[src/rtl/key_schedule_encrypt_pkg.sv]
// Shared definitions for the encrypt/decrypt key schedules.
// Latency: none (constants, types and a pure function only).
// Backpressure: not applicable.
package key_schedule_encrypt_pkg;

  localparam int NUM_KEYS_DEFAULT = 96;
  localparam int KEYS_PER_BEAT    = 3;
  localparam logic [127:0] KEY_RESET_DEFAULT = {128{1'b1}};

  typedef enum logic [1:0] {
    ST_IDLE = 2'd0,
    ST_RUN  = 2'd1,
    ST_DONE = 2'd2
  } state_t;

  // K_n = {0, n} ^ B[(n-1) mod 16], with B[0] in key[127:120].
  // The 4-bit truncation of n-1 gives the modulo-16 wrap for free.
  function automatic logic [7:0] key_byte(input logic [6:0] n, input logic [127:0] key);
    logic [3:0]   sel;
    logic [127:0] shifted;
    sel     = 4'(n - 7'd1);
    shifted = key << {sel, 3'b000};
    return {1'b0, n} ^ shifted[127:120];
  endfunction

endpackage

[src/rtl/key_schedule_encrypt_key_byte_sched.sv]
// One round-key byte from index n and the current master key.
// Latency: combinational.
// Backpressure: not applicable.
module key_byte_sched
  import key_schedule_encrypt_pkg::*;
(
  input  logic [6:0]   n,
  input  logic [127:0] key,
  output logic [7:0]   kn
);

  assign kn = key_byte(n, key);

endmodule

[src/rtl/key_schedule_encrypt.sv]
// Streams the ascending round-key schedule as byte triples, one per beat.
// Latency: first triple valid 2 cycles after start is sampled, then 1 per cycle.
// Backpressure: out_ready low holds the current triple stable; no beat is skipped.
module key_schedule_encrypt
  import key_schedule_encrypt_pkg::*;
#(
  parameter int           NUM_KEYS  = NUM_KEYS_DEFAULT,
  parameter logic [127:0] KEY_RESET = KEY_RESET_DEFAULT
) (
  input  logic         CLK,
  input  logic         RST_N,
  input  logic         key_load,
  input  logic [127:0] key_in,
  input  logic         start,
  input  logic         out_ready,
  output logic         out_valid,
  output logic [7:0]   K_a,
  output logic [7:0]   K_b,
  output logic [7:0]   K_c,
  output logic [6:0]   idx,
  output logic         busy,
  output logic         done
);

  localparam logic [6:0] NBEATS = 7'(NUM_KEYS / KEYS_PER_BEAT);

  state_t       state;
  logic [6:0]   c;
  logic [127:0] key_q;
  logic [6:0]   n0, n1, n2;
  logic [7:0]   kb0, kb1, kb2;

  // Beat c carries n = 3c-2, 3c-1, 3c; c stays <= NBEATS+1 so 7 bits never wrap.
  assign n2 = (c << 1) + c;
  assign n1 = n2 - 7'd1;
  assign n0 = n2 - 7'd2;

  key_byte_sched u_kb0 (.n(n0), .key(key_q), .kn(kb0));
  key_byte_sched u_kb1 (.n(n1), .key(key_q), .kn(kb1));
  key_byte_sched u_kb2 (.n(n2), .key(key_q), .kn(kb2));

  // Control FSM with key register and registered outputs.
  always_ff @(posedge CLK) begin
    if (!RST_N) begin
      state     <= ST_IDLE;
      key_q     <= KEY_RESET;
      c         <= 7'd0;
      out_valid <= 1'b0;
      K_a       <= 8'd0;
      K_b       <= 8'd0;
      K_c       <= 8'd0;
      idx       <= 7'd0;
      busy      <= 1'b0;
      done      <= 1'b0;
    end else begin
      case (state)
        ST_IDLE: begin
          done <= 1'b0;
          // A simultaneous load lands before the first beat is computed,
          // so a run started in the same cycle uses the new key.
          if (key_load) key_q <= key_in;
          if (start) begin
            state <= ST_RUN;
            c     <= 7'd1;
            busy  <= 1'b1;
          end
        end
        ST_RUN: begin
          if (!out_valid || out_ready) begin
            if (c <= NBEATS) begin
              K_a       <= kb0;
              K_b       <= kb1;
              K_c       <= kb2;
              idx       <= n0;
              out_valid <= 1'b1;
              c         <= c + 7'd1;
            end else begin
              // Last triple just transferred.
              out_valid <= 1'b0;
              state     <= ST_DONE;
              busy      <= 1'b0;
              done      <= 1'b1;
            end
          end
        end
        ST_DONE: begin
          done  <= 1'b0;
          state <= ST_IDLE;
        end
        default: state <= ST_IDLE;
      endcase
    end
  end

endmodule
[config.mk]
export PLATFORM = ihp-sg13g2
export DESIGN_NAME = key_schedule_encrypt
export DESIGN_NICKNAME = d
export VERILOG_FILES = /design/src/rtl/key_schedule_encrypt_pkg.sv /design/src/rtl/key_schedule_encrypt_key_byte_sched.sv /design/src/rtl/key_schedule_encrypt.sv
export SDC_FILE = /design/constraint.sdc
export NUM_CORES = 1
export LEC_CHECK = 0
export ABC_AREA = 1
export BUFFER_PORTS_ARGS = -buffer_cell sg13g2_buf_2
export CAP_MARGIN = 20
export CORE_UTILIZATION = 60
export DETAILED_ROUTE_END_ITERATION = 10
export PLACE_DENSITY = 0.83
export SKIP_CTS_REPAIR_TIMING = 1
export SLEW_MARGIN = 15
export SYNTH_ARGS = -nofsm -noshare
export SYNTH_HDL_FRONTEND = slang
export SYNTH_HIERARCHICAL = 1
export SYNTH_SLANG_ARGS = --single-unit
export TNS_END_PERCENT = 30
[constraint.sdc]
create_clock -name CLK -period 2.14 [get_ports CLK]
set_input_delay 0.321 -clock CLK [delete_from_list [all_inputs] [get_ports CLK]]
set_output_delay 0.321 -clock CLK [all_outputs]
set_load 0.01 [all_outputs]
Yosys cells after proc, flatten, opt, wreduce, memory -nomap -nowiden. Index checks and enable logic that the tools add are counted.

Flip-flop bits (word level): 171. Input port bits: 133. Output and inout bits: 34. Logic and storage cells: 58.

Add/sub/neg operators: 6. $lt $le $gt $ge: 1. Eq/ne operators: 6. Shift-type cells: 3. Mux-type cells: 16. Bitwise operators: 3. Reductions and logical operators: 13.

Operators with widths (count): $shl 128x7->128 (3); $xor 7x8->8 (3); $mux 7 (3); $pmux 7 s2 (1); $reduce_and 3->1 (3); $ne 2x2->1 const B (4); $reduce_and 4->1 (2); $sub 4x1->4 const B (2); $add 7x1->7 const B (1); $add 7x7->7 (1); $le 7x6->1 const B (1); $sub 7x1->7 const B (1); $sub 7x2->7 const B (1); $mux 1 (6); $mux 2 (3); $pmux 1 s2 (2); $pmux 2 s2 (1); $reduce_and 2->1 (2); $reduce_bool 2->1 (2); $eq 2x1->1 const B (1); $eq 2x2->1 const B (1); $logic_not 2->1 (1); $reduce_or 2->1 (1); $logic_not 1->1 (1); $logic_or 1x1->1 (1).

Depth between registers and ports, before layout. Gate-level depths: netlist (run 1).

Word-level depth: 5. Gate-level depth with buffers: 20.

Modules after synthesis. The synthesis (run 1) kept the hierarchy.

By module, submodules not included: key_schedule_encrypt (times used 1, cells each 831, area an instance 13725.9 um^2, sequential area each 8377.1 um^2); key_byte_sched (times used 3, cells each 329, area an instance 2634.2 um^2, sequential area each 0.0 um^2).

Least setup slack after synthesis (run 1). Ideal clock, no wire load.

Path type: register -> register. From: register c[1]. To: register K_a[0]. Setup time: 122 ps. Arrival time: 1560 ps. Required time: 2018 ps. Setup slack: 458 ps. Cell stages (with the launch flop): 20. Clock period less this slack: 1682 ps. Cell sequence: dfrbpq_1 nand2_2 nor2_1 inv_1 o21ai_1 a21oi_1 inv_1 buf_4 inv_1 buf_4 nor2_1 inv_2 nand2_2 nand3_1 nand3_1 nand2_1 nand2_1 nand2_1 o21ai_1 a21oi_1.

Word-level cells in the longest chain between the ends: 5.

RTL lines: start: declaration (line key_schedule_encrypt.sv:28) `logic [6:0] c;`; start signal: assignment (line key_schedule_encrypt.sv:76) `c <= c + 7'd1;`; $add 7x7->7 (line key_schedule_encrypt.sv:34) `assign n2 = (c << 1) + c;`; via n2[2] (line key_schedule_encrypt.sv:30) `logic [6:0] n0, n1, n2;`; $sub 7x2->7 (line key_schedule_encrypt.sv:36) `assign n0 = n2 - 7'd2;`; via n0[2] (line key_schedule_encrypt.sv:30); $sub 4x1->4 (line key_schedule_encrypt_pkg.sv:21) `sel = 4'(n - 7'd1);`; $shl 128x7->128 (line key_schedule_encrypt_pkg.sv:22) `shifted = key << {sel, 3'b000};`; $xor 7x8->8 (line key_schedule_encrypt_pkg.sv:23) `return {1'b0, n} ^ shifted[127:120];`; via kb0[0] (line key_schedule_encrypt.sv:31) `logic [7:0] kb0, kb1, kb2;`; end signal: assignment (line key_schedule_encrypt.sv:71) `K_a <= kb0;`; end: declaration (line key_schedule_encrypt.sv:17) `output logic [7:0] K_a,`.

The timed path passes the listed nets, and every way through them passes these cells. A chain may end at the register's enable or synchronous reset.

Worst setup path in the final report (run 1).
From: register c[1]. To: register K_c[5].

Word-level cells in the longest chain between the ends: 4.

RTL lines: $add 7x7->7 (line key_schedule_encrypt.sv:34); via n2[2] (line key_schedule_encrypt.sv:30); $sub 7x1->7 (line key_schedule_encrypt_pkg.sv:21); $shl 128x7->128 (line key_schedule_encrypt_pkg.sv:22); $xor 7x8->8 (line key_schedule_encrypt_pkg.sv:23); via kb2[5] (line key_schedule_encrypt.sv:31); end signal: assignment (line key_schedule_encrypt.sv:73) `K_c <= kb2;`; end: declaration (line key_schedule_encrypt.sv:19) `output logic [7:0] K_c,`.

The timed path passes the listed nets, and every way through them passes these cells.

==> results.py, run 1 <==
metrics = {
    "status": {
        "outcome": "complete, but fails checks",
        "violations": "fanout limit",
    },
    "power_and_ir_drop": {
        "ir_drop_mv": 27.2,
        "combPwrFrac": 0.242,
        "power_density_mw_per_mm2": 397,
        "power_mw": 10.5,
        "switching_power_mw": 2.91,
        "switching_share": 0.277,
        "power.leakage_nw": 706,
        "seq_power_share": 0.441,
        "p_int_mw": 7.60,
        "clkPwrFrac": 0.317,
    },
    "detailed_routing": {
        "detail-route-antenna-nets": 0,
        "drc": 0,
        "routed_wl_um": 56200,
        "wl_per_cell_um": 24.6,
        "routed_via_density": 5.93,
        "firstDrtPassIters": 5,
        "first_iter_violations": 1107,
        "dr_total_vias": 13600,
    },
    "synth": {
        "ys_seq_area_frac": 0.387,
        "synth_warnings": 6,
        "avgSynthCellArea_um2": 11.9,
        "ys_ff_latch": 171,
        "synth.distinct_cells": 28,
        "mappedNetlistArea_mm2": 0.0216,
        "syn_inst": 1818,
    },
    "sta": {
        "min_period_ps": 2030,
        "holdWs_ps": 134,
        "fin_ws_ps": 107,
        "max_freq_mhz": 492,
        "setup-violations-final": 0,
        "fin_tns_setup_ps": 0,
        "final-hold-violation-count": 0,
        "finClkSkew_ps": 8.25,
        "worst_pin_slew_ps": 520,
        "fin_crit_sh": 0.950,
        "slew_headroom": 0.792,
        "maxSlewViolCount": 0,
        "drv_fanout": 1,
    },
    "clock_network": {
        "clock_latency_ps": 380,
        "htree_num_levels": 5,
        "clockBufferDepth": 3,
        "numCtsBuffers": 49,
        "cts.sinks": 171,
        "path_clk_slew_ps": 30,
        "cts_root_buf": "buf_8",
        "cts_tree": "done",
    },
    "global_route": {
        "grt_pass1_wl_um": 85300,
        "antenna_found_initial": 0,
        "grt_usage": 0.144,
        "overflow": 0,
        "grt_pass1_vias": 12800,
        "grt_start_max_net_pins": 17,
        "top_usage_layer": "Metal2",
        "grtUsagemetal3": 0.235,
        "gr-usage-metal4": 0.00561,
        "use_metal2": 0.343,
    },
    "placed_design": {
        "dp_cells": 2222,
        "gp_congestion": 0.631,
        "port_buffers": 166,
        "place_area_mm2": 0.0248,
        "hpwl_um": 45000,
        "dpl_worst_slack_ps": -0.376,
    },
    "cells_and_area": {
        "nets": 2413,
        "final_util": 0.753,
        "antenna_cells": 0,
        "fin_cells": 2289,
        "layout_commonest_cell": "nand2_1",
        "synthToLayoutAreaGrowth_pct": 22.3,
        "layout.cells.most_common_list": "nand2_1, inv_1, a21oi_1",
        "drive_gt1_frac": 0.122,
        "finish.instance_area_mm2": 0.0265,
    },
    "die": {
        "n_tap_cell": 0,
        "io_pins": 167,
        "start_util": 0.616,
        "die_width_um": 225,
        "core_area_mm2": 0.0351,
        "die_area_mm2": 0.0506,
        "die_y_um": 225,
        "std_cell_rows": 49,
    },
    "hold_path": {
        "hold_class": "in -> reg",
    },
    "critical_path": {
        "crit_fanout": 8,
        "startpoint_type": "register",
        "cp-end-kind": "register",
        "cp.required_ps": 2390,
        "worstPathArrival_ps": 2280,
        "critPathKind": "reg -> reg",
    },
    "run": {
        "cap_violations": 0,
    },
}
-- flip-flops by register name, indices dropped and copies added, names as in the netlist --
signal     cells
K_b            8
c              7
K_a            8
key_q        128
idx            7
busy           1
K_c            8
state          2
out_valid      1
done           1
-- power by group through the flow --
stage	sequential (mW)	clock (mW)	combinational, mW
finish	4.64	3.33	2.55
global route	4.66	3.49	2.78
CTS	4.63	3.35	2.42
detailed placement	4.66	0	2.40
global placement	4.65	0	2.34
floorplan	4.59	0	1.62
-- worst paths after layout --
path	from	end	slack (ps)	depth (start not counted)
max	c[1]	K_c[5]	110	14
min	RST_N	idx[6]	130	3
max reg2reg	c[1]	K_c[5]	110	14
min reg2reg	K_b[7]	K_b[7]	290	2
-- worst max-delay path, cell delays in order (launching register included) --
cell	delay (ps)
dfrbpq_2	220
nand2_2	90
nor2_1	100
inv_1	90
o21ai_1	130
inv_2	120
nand2_2	70
xnor2_1	410
buf_1	180
nand3_1	160
nand2_1	70
nand2_1	60
nand2_1	40
o21ai_1	70
a21oi_1	70
-- routing by layer --
layer   routed length (um)  share of wire
Metal5                 706          0.013
Metal4                5040          0.090
Metal3               25000           0.45
Metal2               25400           0.45
-- kinds of logic (layout without fill, tap and decap cells) --
logic type	count (synthesis)	count (layout)	share of synthesized area
buffers and inverters	362	663	0.111
xor gates and xnor gates	14	14	0.00940
AOI/OAI and AO/OA	391	391	0.166
DFF	171	171	0.387
and+or+nand+nor	879	879	0.326
other	1	171	0.000336
-- Yosys cell counts --
master | n | area share
inv_4 | 4 | 0.0020
xnor2_1 | 12 | 0.0081
nand3b_1 | 3 | 0.0018
nor2b_2 | 1 | 0.00059
o21ai_1 | 167 | 0.070
a22oi_1 | 21 | 0.011
xor2_1 | 2 | 0.0013
nor2_1 | 50 | 0.017
buf_2 | 14 | 0.0059
nand4_1 | 2 | 0.0010
tiehi | 1 | 0.00034
buf_8 | 3 | 0.0033
inv_1 | 240 | 0.060
a21oi_1 | 201 | 0.084
inv_2 | 6 | 0.0020
nand2b_1 | 23 | 0.0096
nand3_1 | 163 | 0.068
nor3_1 | 15 | 0.0063
nand2_2 | 15 | 0.0075
a21o_1 | 1 | 0.00059
buf_4 | 12 | 0.0081
nor2_2 | 5 | 0.0025
nand2_1 | 494 | 0.17
nor2b_1 | 108 | 0.045
buf_16 | 1 | 0.0021
buf_1 | 82 | 0.028
dfrbpq_1 | 171 | 0.39
a21oi_2 | 1 | 0.00067
-- final cells by class --
type / instances / area [um^2]
multi-input combinational: 1284 / 10800
fill: 1699 / 8660
sequential: 171 / 8380
timing repair buffer: 353 / 3020
clock buffer: 49 / 1500
inverter: 250 / 1400
tie: 171 / 1240
clock inverter: 11 / 59.9
No activity file was read; power rests on OpenSTA's default activity.
==> run 2, diff against run 1 <==
--- a/config.mk
+++ b/config.mk
@@ -5,12 +5,11 @@
 export SDC_FILE = /design/constraint.sdc
 export NUM_CORES = 1
 export LEC_CHECK = 0
-export ABC_AREA = 1
 export BUFFER_PORTS_ARGS = -buffer_cell sg13g2_buf_2
 export CAP_MARGIN = 20
-export CORE_UTILIZATION = 60
+export CORE_UTILIZATION = 59
 export DETAILED_ROUTE_END_ITERATION = 10
-export PLACE_DENSITY = 0.83
+export PLACE_DENSITY = 0.82
 export SKIP_CTS_REPAIR_TIMING = 1
 export SLEW_MARGIN = 15
 export SYNTH_ARGS = -nofsm -noshare
==> run 2 against run 1 <==
Against the previous run:
- the flow still finishes with violations (fanout limit)
- combinational power fell by 21%
- clock skew rose by 6.5 ps
- register-to-register slack got worse by 50 ps
- global-route usage rose by 0.26 points
- worst setup slack got worse by 46 ps
- synthesized area fell by 3.1%
- non-clock buffer count rose by 10
- clock power barely moved
- final area fell by 3.6%
- sequential share of layout area rose by 1.2 points
- critical path type unchanged
- highest routed layer unchanged
==> results.py, run 2 <==
metrics = {
    "placed_design": {
        "gp_congestion": 0.607,
        "port_buffers": 166,
        "hpwl_um": 44900,
        "dp_cells": 1836,
    },
    "die": {
        "io_pins": 167,
        "n_tap_cell": 0,
        "die_area_mm2": 0.0500,
        "die_width_um": 223,
        "die_y_um": 223,
        "std_cell_rows": 49,
        "start_util": 0.602,
        "core_area_mm2": 0.0349,
    },
    "sta": {
        "fin_crit_sh": 0.972,
        "setup-violations-final": 0,
        "max_freq_mhz": 481,
        "worst_pin_slew_ps": 402,
        "min_period_ps": 2080,
        "drv_fanout": 1,
        "final-hold-violation-count": 0,
        "finClkSkew_ps": 14.8,
        "maxSlewViolCount": 0,
        "slew_headroom": 0.840,
        "rsz0062_at_grt": "yes",
    },
    "power_and_ir_drop": {
        "ir_drop_mv": 7.37,
        "switching_power_mw": 2.48,
        "p_int_mw": 7.56,
        "seq_power_share": 0.466,
        "switching_share": 0.247,
        "combPwrFrac": 0.201,
        "power_density_mw_per_mm2": 394,
        "clkPwrFrac": 0.333,
        "power.leakage_nw": 744,
    },
    "cells_and_area": {
        "largest_reg_flops": 128,
        "layout.cells.most_common_list": "nand2_1, buf_2, nand3_1",
        "fin_cells": 1898,
        "nets": 2022,
        "nFillCells": 1641,
        "synthToLayoutAreaGrowth_pct": 21.6,
        "final_util": 0.731,
        "drive_gt1_frac": 0.129,
        "antenna_cells": 0,
        "largest-register": "key_q",
        "layout_commonest_cell": "nand2_1",
    },
    "critical_path": {
        "worstPathArrival_ps": 2330,
        "r2r-start": "c[1]",
        "cp-end-kind": "register",
        "cp_slowest_stage_delay_ps": 270,
        "cp.required_ps": 2390,
        "critPathKind": "reg -> reg",
        "crit_fanout": 7,
        "r2r_cells": 13,
        "r2r-end": "K_c[1]",
        "cp_slowest_cell": "a221oi_1",
        "path_cells": "inv_1, nor2_1, xnor2_1, buf_2, buf_1, nor2_1, a22oi_1, nand2_1, a221oi_1, a21oi_1, o21ai_1, nand2_1, a21oi_1",
        "critPathTopFamily": "compound AO/OA/AOI/OAI gates",
        "path_buf_inv": 3,
        "ff2ff_setup_slack_ps": 60,
        "startpoint_type": "register",
    },
    "synth": {
        "synth_top_cell_area_share": 0.400,
        "synth-main-ff-cell": "dfrbpq_1",
        "synth.distinct_cells": 34,
        "avgSynthCellArea_um2": 14.7,
        "ys_seq_area_frac": 0.400,
        "synth_most_common_cell": "nand2_1",
        "mappedNetlistArea_mm2": 0.0210,
        "ys_top_cells_by_count": "nand2_1, nand3_1, dfrbpq_1",
        "synthTopCellsByArea": "dfrbpq_1, nand2_1, nand3_1, mux4_1, o21ai_1",
        "synth_warnings": 6,
        "synth_top_area_cell": "dfrbpq_1",
        "ys_ff_latch": 171,
        "syn_inst": 1426,
    },
    "global_route": {
        "grt_start_max_net_pins": 17,
        "antenna_found_initial": 0,
        "grt_pass1_wl_um": 85000,
        "grt_pass1_vias": 11900,
        "grt_usage": 0.146,
        "overflow": 0,
    },
    "hold_path": {
        "min_path_cells": 3,
        "hold_start": "key_in[30]",
        "min_to": "key_q[30]",
        "hold_class": "in -> reg",
    },
    "detailed_routing": {
        "drc": 0,
        "firstDrtPassIters": 6,
        "routed_wl_um": 56400,
        "dr_total_vias": 12400,
        "routed_via_density": 6.55,
        "wl_per_cell_um": 29.7,
        "first_iter_violations": 1131,
        "detail-route-antenna-nets": 0,
    },
    "clock_network": {
        "cts_tree": "done",
        "htree_num_levels": 5,
        "clock_latency_ps": 380,
        "cts_root_buf": "buf_8",
        "numCtsBuffers": 49,
        "clockBufferDepth": 3,
        "path_clk_slew_ps": 30,
        "cts.sinks": 171,
    },
    "run": {
        "cap_violations": 0,
    },
    "status": {
        "violations": "fanout limit",
        "outcome": "complete, but fails checks",
    },
}
run 2: cell types whose count changed in the layout (fill, tap and decap cells not counted), sizes merged, moves of 14 or more:
cell	change
nor2b	-74
xnor2	+14
and2	+21
mux4	+33
a21oi	-115
inv	-221
mux2	+43
a221oi	+21
o21ai	-76
nand3	+14
nand2	-140
a22oi	+21
run 2: area by class of cell:
cell class | instances | area [um^2] | share of cell area
multi-input cells | 1104 | 11200 | 0.438
flip-flops and latches | 171 | 8380 | 0.329
repair buffers | 363 | 3000 | 0.118
clock buffers | 49 | 1500 | 0.0590
tie cells | 171 | 1240 | 0.0487
inverters | 29 | 160 | 0.00626
clock inverters | 11 | 59.9 | 0.00235
run 2: cell families after synthesis:
family / count (synthesis) / share of synthesized area
xor+xnor: 34 / 0.0235
mux: 76 / 0.0972
simple gates: 740 / 0.290
flops: 171 / 0.400
compound gates: 254 / 0.121
other cells: 1 / 0.000346
buf+inv: 150 / 0.0681
run 2: per-layer routing:
layer,GRT usage,wire [um]
Metal2,0.349,25200
Metal4,0.0171,6140
Metal5,0.00289,655
Metal3,0.230,24400
run 2: power by group through the flow:
stage	registers (mW)	clock network, mW	logic (mW)
2_1_floorplan	4.61	0	1.38
3_3_place_gp	4.69	0	1.88
3_5_place_dp	4.70	0	1.93
4_1_cts	4.67	3.34	1.95
5_1_grt	4.70	3.49	2.16
6_report	4.68	3.35	2.02
run 2: worst max path at each step:
stage	from	to	slack (ps)	cells after the start
floorplan	c[1]	K_a[5]	260	12
global placement	c[0]	K_b[6]	190	12
detailed placement	c[0]	K_b[0]	160	13
CTS	c[0]	K_b[0]	60	13
global route	c[0]	K_a[6]	-40	13
finish	c[1]	K_c[1]	60	13
run 2: worst register-to-register path: cells and delay by family, from the launching register on:
kind                      cells  stage delay, ps
AOI/OAI and AO/OA             5             640
DFF                           1             240
buffers and inverters         3             430
and+or+nand+nor               4             380
xor gates and xnor gates      1             230
run 2: metrics by stage:
stage	TNS, ps	total power [mW]	hold WS [ps]	setup slack [ps]	area [um^2]
after CTS	0	9.96	112	62.4	25500
after floorplan	0	5.99	295	260	22200
after global placement	0	6.57	288	192	23900
final	0	10.0	132	60.8	25500
after detailed placement	0	6.63	290	157	23900
after global routing	-62.4	10.4	102	-39.5	25500
==> run 3, diff against run 2 <==
--- a/config.mk
+++ b/config.mk
@@ -9,7 +9,7 @@
 export CAP_MARGIN = 20
 export CORE_UTILIZATION = 59
 export DETAILED_ROUTE_END_ITERATION = 10
-export PLACE_DENSITY = 0.82
+export PLACE_DENSITY = 0.9
 export SKIP_CTS_REPAIR_TIMING = 1
 export SLEW_MARGIN = 15
 export SYNTH_ARGS = -nofsm -noshare
==> run 3 against run 2 <==
Against the previous run:
- the run still ends with fanout limit unresolved
- worst setup slack lost 56 ps
- wire length is 0.72% higher
- final area rose by 0.43%
- register-to-register slack lost 60 ps
- maximum frequency down 2.6%
- sequential cell count stayed put
- critical path depth did not move
- clock power about the same
- sequential power barely moved
- clock-buffer cell count unchanged
- cell count is 0.58% higher
- die area unchanged
- critical path type unchanged
==> results.py, run 3 (synthesis gave the netlist of run 2 again) <==
metrics = {
    "critical_path": {
        "cp_slowest_stage_delay_ps": 240,
        "critPathKind": "reg -> reg",
        "cp_slowest_cell": "dfrbpq_1",
        "cp.required_ps": 2380,
        "path_buf_inv": 4,
        "critPathTopFamily": "compound AO/OA/AOI/OAI gates",
        "crit_fanout": 7,
        "worstPathArrival_ps": 2380,
        "path_cells": "inv_1, nor2_1, nor2_1, buf_1, inv_1, buf_1, a221oi_1, o21ai_1, a22oi_1, o21ai_1, xor2_1, nand2_1, a21oi_1",
        "cp-end-kind": "register",
        "startpoint_type": "register",
    },
    "cells_and_area": {
        "layout.cells.most_common_list": "nand2_1, buf_2, buf_1",
        "layout_commonest_cell": "nand2_1",
        "largest-register": "key_q",
        "nFillCells": 1604,
        "finish.instance_area_mm2": 0.0256,
        "drive_gt1_frac": 0.131,
        "antenna_cells": 0,
        "nets": 2033,
        "largest_reg_flops": 128,
        "synthToLayoutAreaGrowth_pct": 22.1,
    },
    "placed_design": {
        "place_area_mm2": 0.0240,
        "port_buffers": 166,
        "dpl_worst_slack_ps": 111,
        "hpwl_um": 44300,
        "gp_congestion": 0.644,
    },
    "clock_network": {
        "path_clk_slew_ps": 30,
        "htree_num_levels": 5,
        "cts_root_buf": "buf_8",
        "cts.sinks": 171,
        "numCtsBuffers": 49,
        "clock_latency_ps": 390,
        "clockBufferDepth": 3,
        "cts_tree": "done",
    },
    "detailed_routing": {
        "detail-route-antenna-nets": 0,
        "first_iter_violations": 1310,
        "dr_total_vias": 12400,
        "routed_wl_um": 56800,
        "wl_metal4_um": 6870,
        "wl_per_cell_um": 29.8,
        "drc": 0,
        "wl_metal3_um": 24600,
        "firstDrtPassIters": 7,
        "wl_metal2_um": 24800,
        "routed_via_density": 6.49,
    },
    "global_route": {
        "grt_usage": 0.147,
        "grt_start_max_net_pins": 17,
        "overflow": 0,
        "grt_pass1_vias": 12000,
        "grt_pass1_wl_um": 85800,
        "antenna_found_initial": 0,
    },
    "die": {
        "io_pins": 167,
        "die_area_mm2": 0.0500,
        "die_y_um": 223,
        "start_util": 0.602,
        "core_area_mm2": 0.0349,
        "n_tap_cell": 0,
        "std_cell_rows": 49,
        "die_width_um": 223,
    },
    "power_and_ir_drop": {
        "power_mw": 10.1,
        "power.leakage_nw": 745,
        "ir_drop_mv": 10.1,
        "power_density_mw_per_mm2": 393,
    },
    "hold_path": {
        "hold_class": "in -> reg",
    },
    "run": {
        "cap_violations": 0,
    },
    "sta": {
        "slew_headroom": 0.867,
        "fin_ws_ps": 4.67,
        "drv_fanout": 1,
        "maxSlewViolCount": 0,
        "final-hold-violation-count": 0,
        "min_period_ps": 2140,
        "max_freq_mhz": 468,
        "fin_crit_sh": 0.998,
        "setup-violations-final": 0,
        "finClkSkew_ps": 17.6,
        "worst_pin_slew_ps": 334,
        "holdWs_ps": 136,
        "fin_tns_setup_ps": 0,
        "rsz0062_at_grt": "yes",
    },
    "status": {
        "violations": "fanout limit",
        "outcome": "complete, but fails checks",
    },
}
-- run 3: layout make-up --
| class | instances | area [um^2] | share of cell area |
|---|---|---|---|
| multi-input combinational | 1104 | 11200 | 0.436 |
| sequential | 171 | 8380 | 0.327 |
| timing repair buffer | 374 | 3110 | 0.121 |
| clock buffer | 49 | 1500 | 0.0588 |
| tie | 171 | 1240 | 0.0485 |
| inverter | 29 | 160 | 0.00624 |
| clock inverter | 11 | 59.9 | 0.00234 |
-- run 3: tightest hold or removal path, cell delays in order --
cell,delay [ps]
buf_2,60
nand2_1,30
nand3_1,60
-- run 3: stage by stage --
step | std cells | utilization
final | 1909 | 0.735
after global routing | 1909 | 0.735
after floorplan | 1596 | -
after CTS | 1903 | 0.733
after detailed placement | 1843 | 0.688
after global placement | 1843 | 0.688
-- run 3: metal layers --
metal | track usage | part of all wire
Metal3 | 0.229 | 0.43
Metal2 | 0.350 | 0.44
Metal5 | 0.000619 | 0.0096
Metal4 | 0.0235 | 0.12
-- run 3: path summary, 6_finish.rpt --
| check | slack [ps] | cells past startpoint | to | from |
|---|---|---|---|---|
| worst min-delay path | 140 | 3 | key_q[47] | key_in[47] |
| worst max-delay path | 5 | 13 | K_a[4] | c[1] |
| worst max register to register | 5 | 13 | K_a[4] | c[1] |
| worst min register to register | 300 | 2 | idx[2] | idx[2] |
-- run 3: where the power goes --
group / total [mW] / switching [mW] / internal, mW
Combinational: 2.06 / 1.17 / 0.888
Clock: 3.33 / 1.10 / 2.23
Sequential: 4.68 / 0.220 / 4.46
